`src/rtl/uart_tx16_fifo.sv`:
```
// Buffered UART transmitter: a small byte FIFO feeding a serialiser timed from
// the 16x oversample tick (start, 5-8 data bits LSB first, optional parity, 1-2 stop).
module uart_tx16_fifo #(
    parameter int unsigned FIFO_DEPTH = 4,
    parameter int unsigned OS_RATE    = 16
) (
    input  logic                        clk,
    input  logic                        rst,
    input  logic                        tick_16x,
    input  logic [7:0]                  s_data,
    input  logic                        s_valid,
    output logic                        s_ready,
    input  logic [1:0]                  data_bits,
    input  logic                        parity_en,
    input  logic                        parity_odd,
    input  logic                        two_stop,
    output logic                        tx_out,
    output logic                        tx_busy,
    output logic [$clog2(FIFO_DEPTH):0] fifo_count
);
    localparam int unsigned PTR_W  = $clog2(FIFO_DEPTH);
    localparam int unsigned CNT_W  = PTR_W + 1;
    localparam int unsigned TICK_W = (OS_RATE > 1) ? $clog2(OS_RATE) : 1;
    localparam logic [TICK_W-1:0] TICK_LAST = TICK_W'(OS_RATE - 1);
    localparam logic [CNT_W-1:0]  FULL_CNT  = CNT_W'(FIFO_DEPTH);

    typedef enum logic [2:0] {
        IDLE,
        START,
        DATA,
        PARITY,
        STOP1,
        STOP2
    } state_t;

    state_t            state;
    logic [7:0]        mem [FIFO_DEPTH];
    logic [PTR_W-1:0]  wr_ptr;
    logic [PTR_W-1:0]  rd_ptr;
    logic [TICK_W-1:0] tick_cnt;
    logic [2:0]        bit_idx;
    logic [7:0]        data_q;
    logic [1:0]        dbits_q;
    logic              par_en_q;
    logic              two_stop_q;
    logic              par_bit;

    logic              push;
    logic              pop;
    logic              last_stop;
    logic [7:0]        head;
    logic [7:0]        width_mask;
    logic [2:0]        last_idx;
    logic [2:0]        next_idx;

    assign s_ready    = (fifo_count != FULL_CNT);
    assign push       = s_valid && s_ready;
    assign head       = mem[rd_ptr];
    assign last_stop  = (state == STOP2) || ((state == STOP1) && !two_stop_q);
    // Pop either from idle or on the very tick that ends the last stop bit.
    assign pop        = tick_16x && (fifo_count != '0) &&
                        ((state == IDLE) || (last_stop && (tick_cnt == TICK_LAST)));
    assign width_mask = 8'hFF >> (2'd3 - data_bits);
    assign last_idx   = 3'd4 + 3'(dbits_q);
    assign next_idx   = bit_idx + 3'd1;

    // FIFO storage; contents need no reset since the pointers define validity.
    always_ff @(posedge clk) begin
        if (push) begin
            mem[wr_ptr] <= s_data;
        end
    end

    // FIFO pointers/count, frame configuration latch and serialiser FSM.
    always_ff @(posedge clk or posedge rst) begin
        if (rst) begin
            state      <= IDLE;
            wr_ptr     <= '0;
            rd_ptr     <= '0;
            fifo_count <= '0;
            tick_cnt   <= '0;
            bit_idx    <= '0;
            data_q     <= '0;
            dbits_q    <= '0;
            par_en_q   <= 1'b0;
            two_stop_q <= 1'b0;
            par_bit    <= 1'b0;
            tx_out     <= 1'b1;
            tx_busy    <= 1'b0;
        end else begin
            if (push) begin
                wr_ptr <= wr_ptr + PTR_W'(1);
            end
            if (pop) begin
                rd_ptr <= rd_ptr + PTR_W'(1);
            end
            fifo_count <= fifo_count + CNT_W'(push) - CNT_W'(pop);

            if (pop) begin
                data_q     <= head;
                dbits_q    <= data_bits;
                par_en_q   <= parity_en;
                two_stop_q <= two_stop;
                par_bit    <= (^(head & width_mask)) ^ parity_odd;
                state      <= START;
                tick_cnt   <= '0;
                tx_out     <= 1'b0;
                tx_busy    <= 1'b1;
            end else if (tick_16x && (state != IDLE)) begin
                if (tick_cnt != TICK_LAST) begin
                    tick_cnt <= tick_cnt + TICK_W'(1);
                end else begin
                    tick_cnt <= '0;
                    case (state)
                        START: begin
                            state   <= DATA;
                            bit_idx <= '0;
                            tx_out  <= data_q[0];
                        end
                        DATA: begin
                            if (bit_idx == last_idx) begin
                                if (par_en_q) begin
                                    state  <= PARITY;
                                    tx_out <= par_bit;
                                end else begin
                                    state  <= STOP1;
                                    tx_out <= 1'b1;
                                end
                            end else begin
                                bit_idx <= next_idx;
                                tx_out  <= data_q[next_idx];
                            end
                        end
                        PARITY: begin
                            state  <= STOP1;
                            tx_out <= 1'b1;
                        end
                        STOP1: begin
                            tx_out <= 1'b1;
                            if (two_stop_q) begin
                                state <= STOP2;
                            end else begin
                                state   <= IDLE;
                                tx_busy <= 1'b0;
                            end
                        end
                        default: begin
                            state   <= IDLE;
                            tx_out  <= 1'b1;
                            tx_busy <= 1'b0;
                        end
                    endcase
                end
            end
        end
    end
endmodule

```
`config.mk`:
```
export PLATFORM = asap7
export DESIGN_NAME = uart_tx16_fifo
export DESIGN_NICKNAME = d
export VERILOG_FILES = /design/src/rtl/uart_tx16_fifo.sv
export SDC_FILE = /design/constraint.sdc
export NUM_CORES = 1
export LEC_CHECK = 0
export BUFFER_PORTS_ARGS = -buffer_cell BUFx2_ASAP7_75t_R
export CELL_PAD_IN_SITES_DETAIL_PLACEMENT = 0
export CELL_PAD_IN_SITES_GLOBAL_PLACEMENT = 1
export CORE_UTILIZATION = 25
export CORNER = BC
export DETAILED_ROUTE_END_ITERATION = 8
export MAX_ROUTING_LAYER = M5
export PLACE_DENSITY_LB_ADDON = 0.1
export REMOVE_ABC_BUFFERS = 1
export SYNTH_ARGS = -nofsm -noshare
export SYNTH_HDL_FRONTEND = slang
export SYNTH_SLANG_ARGS = --single-unit
```
`constraint.sdc`:
```
# times in ps, capacitances in fF
create_clock -name clk -period 330 [get_ports clk]
set_input_delay 66 -clock clk [delete_from_list [all_inputs] [get_ports clk]]
set_output_delay 66 -clock clk [all_outputs]
set_load 2 [all_outputs]
```
# Word level (Yosys, flattened, before mapping)
# Memory sizes are Yosys's and may differ from the RTL's.
# Index checks and enable logic that the tools add are counted.
# classes
addsub	8
multipliers	0
div_mod_pow	0
order_cmp	1
eq_ne	14
shifts	1
mux	27
bitwise	4
reduce_logical	20
# op_table
cell	n
$mux W3	7
$mux W1	12
$mux W4	3
$pmux W3 S4	1
$ne A3 B3 Y1 const B	3
$and A8 B8 Y8	1
$reduce_xor A8 Y1	1
$shr A8 B2 Y8 const A	1
$eq A3 B2 Y1 const B	2
$eq A3 B3 Y1 const B	2
$logic_and A1 B1 Y1	6
$pmux W3 S2	1
$reduce_bool A3 Y1	2
$reduce_and A5 Y1	1
$add A2 B1 Y2 const B	2
$add A4 B1 Y4 const B	1
$eq A4 B4 Y1 const B	1
$lt A3 B4 Y1 const B	1
$ne A2 B2 Y1 const B	2
$ne A4 B4 Y1 const B	1
$pmux W1 S2	2
$reduce_and A4 Y1	1
$reduce_bool A2 Y1	2
$add A3 B1 Y3	1
16 further kinds	18
# totals
reg_bits	32
latchBits	0
ramBits	32
mem_bits_ro	0
out_inout_bits	6
memories	1
# memory_table
name	words	word_bits	read_ports	rd_ports_with_merged_regs	write_ports	line	rtl
mem	4	8	1	0	1	37	logic [7:0] mem [FIFO_DEPTH];

# Longest topological paths before layout
# Gate-level depths: netlist (run 1).
# logic_depth
word_depth	8
depth_mapped	10
depth_no_buf	9

# Least setup slack after synthesis (run 1)
# No wires, ideal clock.
# synth_timing
kind	register to register
from	reg tick_cnt[0]
to	reg fifo_count[2]
setup_time_ps	14.7
t_arrival_ps	282.8
t_required_ps	315.3
path_slack_ps	32.5
stages_incl_launch_ff	11
n_path_buf	2
synth_period_minus_slack_ps	297.5
path_cell_list	DFFASRHQNx1 -> OR4x1 -> AO21x1 -> OA21x2 -> OR4x1 -> BUFx3 -> BUFx3 -> OR2x2 -> FAx1 -> XNOR2x2 -> XNOR2x2
# synth_between
elab_chain_cells	5
# synth_lines
element	line	rtl
from (decl)	40	logic [TICK_W-1:0] tick_cnt;
from (signal assigned)	111	tick_cnt <= tick_cnt + TICK_W'(1);
$eq A4 B4 Y1	62	((state == IDLE) || (last_stop && (tick_cnt == TICK_LAST)));
$logic_and A1 B1 Y1	62	
$logic_or A1 B1 Y1	62	
$logic_and A1 B1 Y1	61	assign pop = tick_16x && (fifo_count != '0) &&
$sub A3 B1 Y3	97	fifo_count <= fifo_count + CNT_W'(push) - CNT_W'(pop);
to (signal assigned)	97	
to (decl)	19	output logic [$clog2(FIFO_DEPTH):0] fifo_count
# Every way passes these cells.
# A chain may end at the register's enable or synchronous reset.

# Worst setup path after layout (run 1)
# layout_timing
from	reg tick_cnt[0]
to	reg data_q[7]
# layout_between
elab_chain_cells	4
# layout_lines
element	line	rtl
$eq A4 B4 Y1	62	
$logic_and A1 B1 Y1	62	
$logic_or A1 B1 Y1	62	
$logic_and A1 B1 Y1	61	
to (signal assigned)	83	data_q <= '0;
to (signal assigned)	100	data_q <= head;
to (decl)	42	logic [7:0] data_q;
# Every way passes these cells.

==> impl_metrics.csv, run 1 <==
group,metric,value,unit
route,dr_wl_m4,40,um
route,wl_per_cell,1.92,um
sta,maxSlewViolCount,0,
route,vias,3294,
run_status,status,"completed",
setup_path,cp-startpoint,"tick_cnt[0]$_DFFE_PP0P_",
clocking,cts_resized,0,
layout,drive_above_1_share,31.1,%
layout,finalInstanceArea,60.2,um^2
layout,utilization,29.2,%
grt,gr-usage-all-layers,6.32,%
synth,syn_inst,376,
route,drt_iter0_drc,66,
grt,grt_pass1_wl,1600,um
sta,whs,13.4,ps
setup_path,worstPathArrival,344,ps
placed_design,gp_congestion,0.617,
layout,syn2layout_area_growth,15.0,%
grt,first_global_vias,3078,
synth,synth_cell_types,35,
sta,finalHoldViolations,0,
grt,overflow,0,
synth,ys_seq_area_share,41.0,%
route,vias_per_cell,6.17,
sta,period_share,91.4,%
clocking,ctsRootBufferMaster,"BUFx4",
route,wl,1020,um
sta,tightest_slew,123,ps
sta,grt_setup_unrepaired,"false",
layout,layout.nets,441,
placed_design,port_buffers,22,
synth,syn_area_per_cell,0.139,um^2
placed_design,placed_area,57.0,um^2
setup_path,worstSetupStartpointType,"register",
synth,ys_warn_count,1,
clocking,clockBufferDepth,2,
pwr,max-vdd-ir-drop,0.00507,V
sta,slew_headroom,61.4,%
sta,min_period,302,ps
setup_path,endpoint_kind,"register",
hold_path,hold_class,"primary input to asynchronous set/reset pin",
clocking,clock_latency,48,ps
layout,fill_cells,975,
sta,clock_skew,2.99,ps
setup_path,ff2ff_setup_slack,28,ps
clocking,hold_buffers,0,
sta,timing.fmax,3310,MHz
floorplanning,ios,23,
clocking,cts_sinks,64,
floorplanning,initial_utilization,25.4,%
setup_path,cp.required,372,ps
floorplanning,fp.dieH,16.5,um
clocking,postCtsSetupBuffers,0,
setup_path,reg2reg_to,"data_q[7]$_DFFE_PP0P_",
setup_path,critPathKind,"register to register",
synth,synthArstFlopShare,50.0,%
floorplanning,core_area,206,um^2
route,drc,0,
clocking,cts_buffers,9,
floorplanning,rows,53,
route,m3_length,504,um
route,drtPass1Iterations,3,
clocking,cts_tree,"done",
setup_path,rr_worst_depth,8,
grt,grt_max_degree,32,
setup_path,worstPathMaxFanout,28,
floorplanning,die_w,16.5,um
route,m2_length,454,um
sta,setup_ws,28.3,ps
synth,synthFlopType,"DFFHQNx1",
setup_path,r2r_start,"tick_cnt[0]$_DFFE_PP0P_",
synth,ys_ff_latch,64,
layout,antenna_cells,0,
placed_design,hpwl,737,um
clocking,h-tree-depth,3,
pwr,pwr_density_cell,32900,nW/um^2
pwr,p_leak,31.5,nW
synth,synth_area,52.3,um^2
job,drv_cap,0,
sta,setup_viol,0,
placed_design,pre_cts_ws,32.0,ps
clocking,clk_pin_slew_worst_paths,18,ps
route,antenna_left,0,
sta,tns,0,ps
floorplanning,die_area,271,um^2
## metrics by stage
stage	power (mW)	instances
finish	1.98	534
CTS	2.00	534
global placement	1.66	518
detailed placement	1.66	518
global route	2.06	534
floorplan	1.53	384
## worst max-delay path: stages, from the launching register on
cell and delay [ps]:
DFFASRHQNx1 55, OR4x1 40, AO21x1 20, OA21x2 17
OR4x1 34, BUFx3 35, INVx1 50, AND3x1 30
AOI21x1 7
## worst max path at each step
stage                              endpoint  slack (ps)  depth (start not counted)
floorplan           fifo_count[2]$_DFF_PP0_          -9                          9
global placement      data_q[7]$_DFFE_PP0P_          35                          8
detailed placement    data_q[7]$_DFFE_PP0P_          32                          8
CTS                   data_q[7]$_DFFE_PP0P_          29                          8
global route          data_q[7]$_DFFE_PP0P_          14                          8
finish                data_q[7]$_DFFE_PP0P_          28                          8
## where the power goes
group	switching (mW)	total (mW)	leakage, nW	internal, mW
logic	0.449	0.950	20.1	0.501
clock network	0.130	0.344	2.55	0.214
registers	0.145	0.686	8.80	0.541
## synth_stat cells, drive strengths merged (7+ instances only)
cell | instances | area [um^2]
AO21 | 42 | 3.69
INV | 39 | 1.74
NOR2 | 37 | 3.24
DFFASRHQN | 32 | 12.1
DFFHQN | 32 | 9.33
BUF | 23 | 1.97
NAND2 | 22 | 1.92
OA21 | 20 | 2.04
AND2 | 17 | 1.49
OA211 | 15 | 1.75
AND3 | 14 | 1.24
AO211 | 13 | 3.03
OR3 | 13 | 1.14
AOI211 | 9 | 1.57
OR2 | 9 | 0.787
XNOR2 | 9 | 1.47
AOI21 | 7 | 0.816
## metal layers
| metal | up-vias | track usage (%) | share of wire, % |
|---|---|---|---|
| M2 | 1865 | 10.7 | 44 |
| M1 | 1331 | - | - |
| M5 | 0 | 1.28 | 2.4 |
| M6 | 0 | - | 0 |
| M3 | 77 | 9.83 | 49 |
| M7 | - | - | 0 |
| M4 | 21 | 1.88 | 3.9 |
## area by class of cell
| class | count | area (um^2) | area share (%) |
|---|---|---|---|
| Clock buffer | 13 | 2.46 | 4.09 |
| Timing Repair Buffer | 28 | 2.19 | 3.63 |
| Tie cell | 32 | 1.40 | 2.33 |
| Sequential cell | 64 | 21.5 | 35.7 |
| Multi-Input combinational cell | 249 | 27.1 | 45.0 |
| Clock inverter | 3 | 0.744 | 1.24 |
| Tap cell | 106 | 3.09 | 5.13 |
| Inverter | 39 | 1.74 | 2.88 |
## placed cells by master (no fill, tap or decap), types with 7 or more instances in the layout
cell type and n:
DFFASRHQNx1 32, TIEHIx1 32, NOR2x1 37, AO211x2 13, XNOR2x2 7, AND3x1 13
OR3x1 13, AOI21x1 7, OA21x2 20, INVx1 38, BUFx4 9, AOI211x1 9
OR2x2 9, AO21x1 41, NAND2x1 22, BUFx2 22, AND2x2 17, OA211x2 15
DFFHQNx1 32
## state kept, by name (all words and copies together), names as in the netlist, 2 cells and up
register	count
tick_cnt	4
rd_ptr	2
wr_ptr	2
state	3
dbits_q	2
bit_idx	3
data_q	8
mem	32
fifo_count	3
## kinds of logic (layout without fill, tap and decap cells)
kind of cell             count (synthesis)  count (layout)  share of synthesized area, %
flip-flops                              64              64                          41.0
adder cells (fa/ha/maj)                  1               1                         0.390
AO/OA/AOI/OAI                          117             117                          27.6
XOR/XNOR                                12              12                          3.73
AND/OR/NAND/NOR                        119             119                          20.1
buffers and inverters                   62              83                          7.08
other                                    1              32                        0.0836
No activity file was read; power rests on OpenSTA's default activity.
==> run 2: changes to the inputs <==
--- a/config.mk
+++ b/config.mk
@@ -6,8 +6,8 @@
 export NUM_CORES = 1
 export LEC_CHECK = 0
 export BUFFER_PORTS_ARGS = -buffer_cell BUFx2_ASAP7_75t_R
-export CELL_PAD_IN_SITES_DETAIL_PLACEMENT = 0
-export CELL_PAD_IN_SITES_GLOBAL_PLACEMENT = 1
+export CELL_PAD_IN_SITES_DETAIL_PLACEMENT = 2
+export CELL_PAD_IN_SITES_GLOBAL_PLACEMENT = 2
 export CORE_UTILIZATION = 25
 export CORNER = BC
 export DETAILED_ROUTE_END_ITERATION = 8
==> run 2 against run 1 <==
Compared with the run above: design area shrank 2.7%; routed wire length increased by 2.9%; cell count down 0.19%; die area unchanged; largest cell class unchanged; utilization decreased by 0.78 points; clock skew grew 0.46 ps; critical path depth is the same; highest routed layer unchanged; non-clock buffer count shrank 1; combinational power shrank 1%; first-iteration DRC count down 58%; via count is 1.4% lower; clock power down 33%.
==> impl_metrics.csv, run 2 (synthesis results as in run 1) <==
group,metric,value,unit
run_status,status,"completed",
route,drtPass1Iterations,3,
layout,antenna_cells,0,
floorplanning,core_area,206,um^2
layout,multi_input_area,27.1,um^2
route,drc,0,
clocking,h-tree-depth,3,
sta,grt_setup_unrepaired,"false",
route,drt_iter0_drc,28,
placed_design,dp.cells,517,
setup_path,cpMaxStageDelayCell,"DFFASRHQNx1",
pwr,p_leak,30.1,nW
layout,syn2layout_area_growth,12.0,%
floorplanning,fp.dieH,16.5,um
layout,layout.nets,440,
floorplanning,initial_utilization,25.4,%
pwr,max-vdd-ir-drop,0.00350,V
grt,grt_max_degree,29,
layout,layout.cells.most_common_list,"41 x AO21x1, 39 x INVx1, 37 x NOR2x1",
job,drv_cap,0,
placed_design,port_buffers,22,
sta,maxSlewViolCount,0,
setup_path,cpMostUsedCell,"OR4x1",
setup_path,endpoint_kind,"register",
grt,overflow,0,
sta,setup_viol,0,
layout,max_flop_register,"mem",
pwr,pwr_density_cell,31800,nW/um^2
sta,timing.fmax,3290,MHz
layout,layout.cells.non_filler,533,
sta,finalHoldViolations,0,
floorplanning,rows,53,
clocking,hold_buffers,0,
route,vias_per_cell,6.10,
sta,tightest_slew,124,ps
hold_path,hold_class,"primary input to register",
route,m3_length,530,um
setup_path,critPathKind,"register to register",
setup_path,worstSetupStartpointType,"register",
route,highest_layer,"M5",
sta,period_share,92.0,%
clocking,clockBufferDepth,2,
setup_path,rr_worst_depth,8,
setup_path,worstPathMaxFanout,28,
setup_path,slowest_delay,54,ps
grt,gr-usage-all-layers,6.62,%
route,m2_length,464,um
layout,largest_reg_flops,32,
sta,clock_skew,3.46,ps
sta,min_period,304,ps
placed_design,gp_congestion,0.572,
clocking,cts_tree,"done",
route,dr_wl_m4,25,um
placed_design,pre_cts_ws,30.4,ps
layout,drive_above_1_share,30.7,%
setup_path,path_cells,"OR4x1 > AO21x1 > OA21x2 > OR4x1 > BUFx3 > INVx1 > AND3x1 > AOI21x1",
setup_path,r2r_start,"tick_cnt[0]$_DFFE_PP0P_",
setup_path,worstPathArrival,344,ps
route,vias,3249,
hold_path,hold_path_depth,2,
clocking,ctsRootBufferMaster,"BUFx4",
clocking,clock_latency,47,ps
route,wl_per_cell,1.98,um
clocking,cts_buffers,9,
clocking,postCtsSetupBuffers,0,
clocking,clk_pin_slew_worst_paths,17,ps
setup_path,ff2ff_setup_slack,26,ps
layout,seq_area,21.5,um^2
grt,first_global_vias,3286,
setup_path,reg2reg_to,"data_q[7]$_DFFE_PP0P_",
clocking,cts_resized,0,
sta,whs,34.7,ps
hold_path,min_from,"s_data[4]",
route,antenna_left,0,
floorplanning,ios,23,
layout,fill_cells,1080,
floorplanning,die_w,16.5,um
sta,setup_ws,26.3,ps
route,wl,1050,um
pwr,power,1.86,mW
layout,top_regs,"mem x32, data_q x8, tick_cnt x4",
layout,layout_commonest_cell,"AO21x1",
floorplanning,die_area,271,um^2
placed_design,hpwl,776,um
hold_path,min_to,"mem[3][4]$_DFFE_PP_",
clocking,cts_sinks,64,
sta,slew_headroom,61.3,%
grt,grt_pass1_wl,1690,um
setup_path,cp.required,370,ps
-- run 2: final cells by class --
class / count / area share (%)
clock inverter: 3 / 0.324
inverter: 39 / 2.96
sequential: 64 / 36.6
clock buffer: 13 / 2.64
tap: 106 / 5.28
tie: 32 / 2.39
timing repair buffer: 27 / 3.48
multi-input combinational: 249 / 46.3
-- run 2: stage by stage --
stage / utilization (%) / TNS [ps] / cell area, um^2
after floorplan: - / -9.02 / 51.7
after global placement: 27.6 / 0 / 56.8
after detailed placement: 27.6 / 0 / 56.8
after CTS: 28.4 / 0 / 58.6
after global routing: 28.4 / 0 / 58.6
final: 28.4 / 0 / 58.6
-- run 2: worst max-delay path by stage --
stage / from / end / slack, ps / cells past startpoint
2_1_floorplan: tick_cnt[0]$_DFFE_PP0P_ / fifo_count[2]$_DFF_PP0_ / -9 / 9
3_3_place_gp: tick_cnt[0]$_DFFE_PP0P_ / data_q[7]$_DFFE_PP0P_ / 33 / 8
3_5_place_dp: tick_cnt[0]$_DFFE_PP0P_ / data_q[7]$_DFFE_PP0P_ / 30 / 8
4_1_cts: tick_cnt[0]$_DFFE_PP0P_ / data_q[7]$_DFFE_PP0P_ / 27 / 8
5_1_grt: tick_cnt[0]$_DFFE_PP0P_ / data_q[7]$_DFFE_PP0P_ / 14 / 8
6_report: tick_cnt[0]$_DFFE_PP0P_ / data_q[7]$_DFFE_PP0P_ / 26 / 8
-- run 2: report_power, final --
group	leakage [nW]	internal (mW)	switching [mW]
sequential	8.80	0.542	0.151
clock	1.36	0.119	0.110
combinational	20.0	0.496	0.442
-- run 2: worst max-delay path: cells and delay by family (launching register included) --
kind | cells | cell delay (ps)
compound gates | 3 | 43
buf+inv | 2 | 86
flops | 1 | 54
simple gates | 3 | 104
-- run 2: metal layers --
layer / GRT usage, % / up-vias
M2: 11.3 / 1840
M3: 10.3 / 57
M5: 2.03 / 0
M1: - / 1327
M4: 1.15 / 25
M6: - / 0
M7: - / -
==> run 3: changes to the inputs <==
--- a/config.mk
+++ b/config.mk
@@ -10,6 +10,7 @@
 export CELL_PAD_IN_SITES_GLOBAL_PLACEMENT = 2
 export CORE_UTILIZATION = 25
 export CORNER = BC
+export CTS_BUF_LIST = BUFx8_ASAP7_75t_R
 export DETAILED_ROUTE_END_ITERATION = 8
 export MAX_ROUTING_LAYER = M5
 export PLACE_DENSITY_LB_ADDON = 0.1
==> run 3 against run 2 <==
Compared with the run above: critical endpoint unchanged; first-iteration DRC count increased by 39%; worst hold slack improved by 6.2 ps; routed wire length decreased by 0.19%; clock skew decreased by 0.66 ps; fmax increased by 0.30%; highest routed layer unchanged.
==> impl_metrics.csv, run 3 (synthesis results as in run 1) <==
group,metric,value,unit
run_status,status,"completed",
sta,tightest_slew,124,ps
floorplanning,rows,53,
layout,seq_area,21.5,um^2
sta,finalHoldViolations,0,
sta,period_share,91.8,%
floorplanning,ios,23,
hold_path,hold_class,"register to register",
route,drc,0,
clocking,clock_latency,41,ps
sta,min_period,303,ps
setup_path,crit_cells,8,
setup_path,worstSetupStartpointType,"register",
setup_path,slowest_delay,53,ps
clocking,clk_pin_slew_worst_paths,12,ps
route,vias,3240,
layout,max_flop_register,"mem",
clocking,cts_sinks,64,
route,drt_iter0_drc,39,
layout,drive_above_1_share,30.2,%
sta,setup_viol,0,
route,antenna_left,0,
setup_path,path_cells,"OR4x1 > AO21x1 > OA21x2 > OR4x1 > BUFx3 > INVx1 > AND3x1 > AOI21x1",
job,drv_cap,0,
setup_path,critPathKind,"register to register",
setup_path,worstPathMaxFanout,28,
layout,layout.nets,440,
grt,overflow,0,
floorplanning,initial_utilization,25.4,%
pwr,pwr_density_cell,31900,nW/um^2
hold_path,hold_path_depth,1,
placed_design,hpwl,776,um
layout,finalInstanceArea,58.8,um^2
floorplanning,fp.dieH,16.5,um
setup_path,cpLargestDelayFamily,"simple AND/OR/NAND/NOR gates",
setup_path,cpMostUsedCell,"OR4x1",
grt,first_global_vias,3273,
setup_path,endpoint_kind,"register",
layout,layout.cells.most_common_list,"41 x INVx1, 41 x AO21x1, 37 x NOR2x1",
route,wl_per_cell,1.97,um
layout,fill_cells,1080,
clocking,cts_tree,"done",
sta,slew_headroom,61.4,%
layout,multi_input_area,27.1,um^2
pwr,max-vdd-ir-drop,0.00365,V
setup_path,critPathBufInv,2,
clocking,hold_buffers,0,
pwr,p_leak,30.4,nW
clocking,ctsRootBufferMaster,"BUFx8",
floorplanning,die_w,16.5,um
route,vias_per_cell,6.08,
setup_path,worstPathArrival,337,ps
clocking,cts_buffers,9,
clocking,postCtsSetupBuffers,0,
sta,timing.fmax,3300,MHz
floorplanning,core_area,206,um^2
grt,gr-usage-all-layers,6.61,%
grt,grt_pass1_wl,1690,um
placed_design,placed_area,56.8,um^2
clocking,h-tree-depth,3,
setup_path,cp.required,364,ps
clocking,cts_resized,0,
placed_design,port_buffers,22,
setup_path,cpMaxStageDelayCell,"DFFASRHQNx1",
route,wl,1050,um
layout,antenna_cells,0,
sta,maxSlewViolCount,0,
layout,utilization,28.5,%
route,drtPass1Iterations,3,
layout,top_regs,"mem x32, data_q x8, tick_cnt x4",
sta,clock_skew,2.80,ps
clocking,clockBufferDepth,2,
layout,syn2layout_area_growth,12.4,%
floorplanning,die_area,271,um^2
placed_design,gp_congestion,0.572,
sta,grt_setup_unrepaired,"false",
layout,largest_reg_flops,32,
setup_path,rr_worst_depth,8,
grt,grt_max_degree,29,
[run 3: layer usage]
| metal | track usage [%] | share of wire, % | routed length [um] |
|---|---|---|---|
| M5 | 2.08 | 3.2 | 34 |
| M6 | - | 0 | 0 |
| M3 | 10.2 | 50 | 522 |
| M4 | 1.15 | 2.5 | 26 |
| M7 | - | 0 | 0 |
| M2 | 11.4 | 44 | 468 |
[run 3: area by class of cell]
| cell class | instances | share of cell area (%) |
|---|---|---|
| Multi-Input combinational cell | 249 | 46.1 |
| Sequential cell | 64 | 36.5 |
| Tap cell | 106 | 5.26 |
| Timing Repair Buffer | 27 | 3.47 |
| Inverter | 39 | 2.95 |
| Clock buffer | 9 | 2.68 |
| Tie cell | 32 | 2.38 |
| Clock inverter | 7 | 0.669 |
[run 3: worst paths after layout]
| check | slack, ps | to | from |
|---|---|---|---|
| max | 27 | data_q[7]$_DFFE_PP0P_ | tick_cnt[0]$_DFFE_PP0P_ |
| min | 41 | data_q[7]$_DFFE_PP0P_ | data_q[7]$_DFFE_PP0P_ |
| max reg2reg | 27 | data_q[7]$_DFFE_PP0P_ | tick_cnt[0]$_DFFE_PP0P_ |
| min reg2reg | 41 | data_q[7]$_DFFE_PP0P_ | data_q[7]$_DFFE_PP0P_ |
| max in group asynchronous | 223 | bit_idx[0]$_DFFE_PP0P_ | rst |
| min in group asynchronous | 43 | fifo_count[1]$_DFF_PP0_ | rst |
[run 3: where the power goes]
group	internal [mW]	switching, mW	leakage (nW)
clock	0.130	0.115	1.58
combinational	0.496	0.441	20.0
sequential	0.544	0.151	8.80
total	1.17	0.708	30.4
[run 3: through the flow]
step	hold slack (ps)	TNS, ps	std cells	setup WS [ps]	power (mW)
floorplan	38.1	-9.02	384	-9.02	1.53
global placement	40.6	0	517	32.9	1.65
detailed placement	40.9	0	517	30.4	1.66
CTS	40.3	0	533	27.7	1.90
global route	40.3	0	533	14.9	1.97
finish	40.9	0	533	27.2	1.88
[run 3: worst reg2reg max path: cells and delay by family, from the launching register on]
kind	cells	stage delay [ps]
buffers and inverters	2	94
and+or+nand+nor	3	105
AOI/OAI and AO/OA	3	44
DFF	1	53
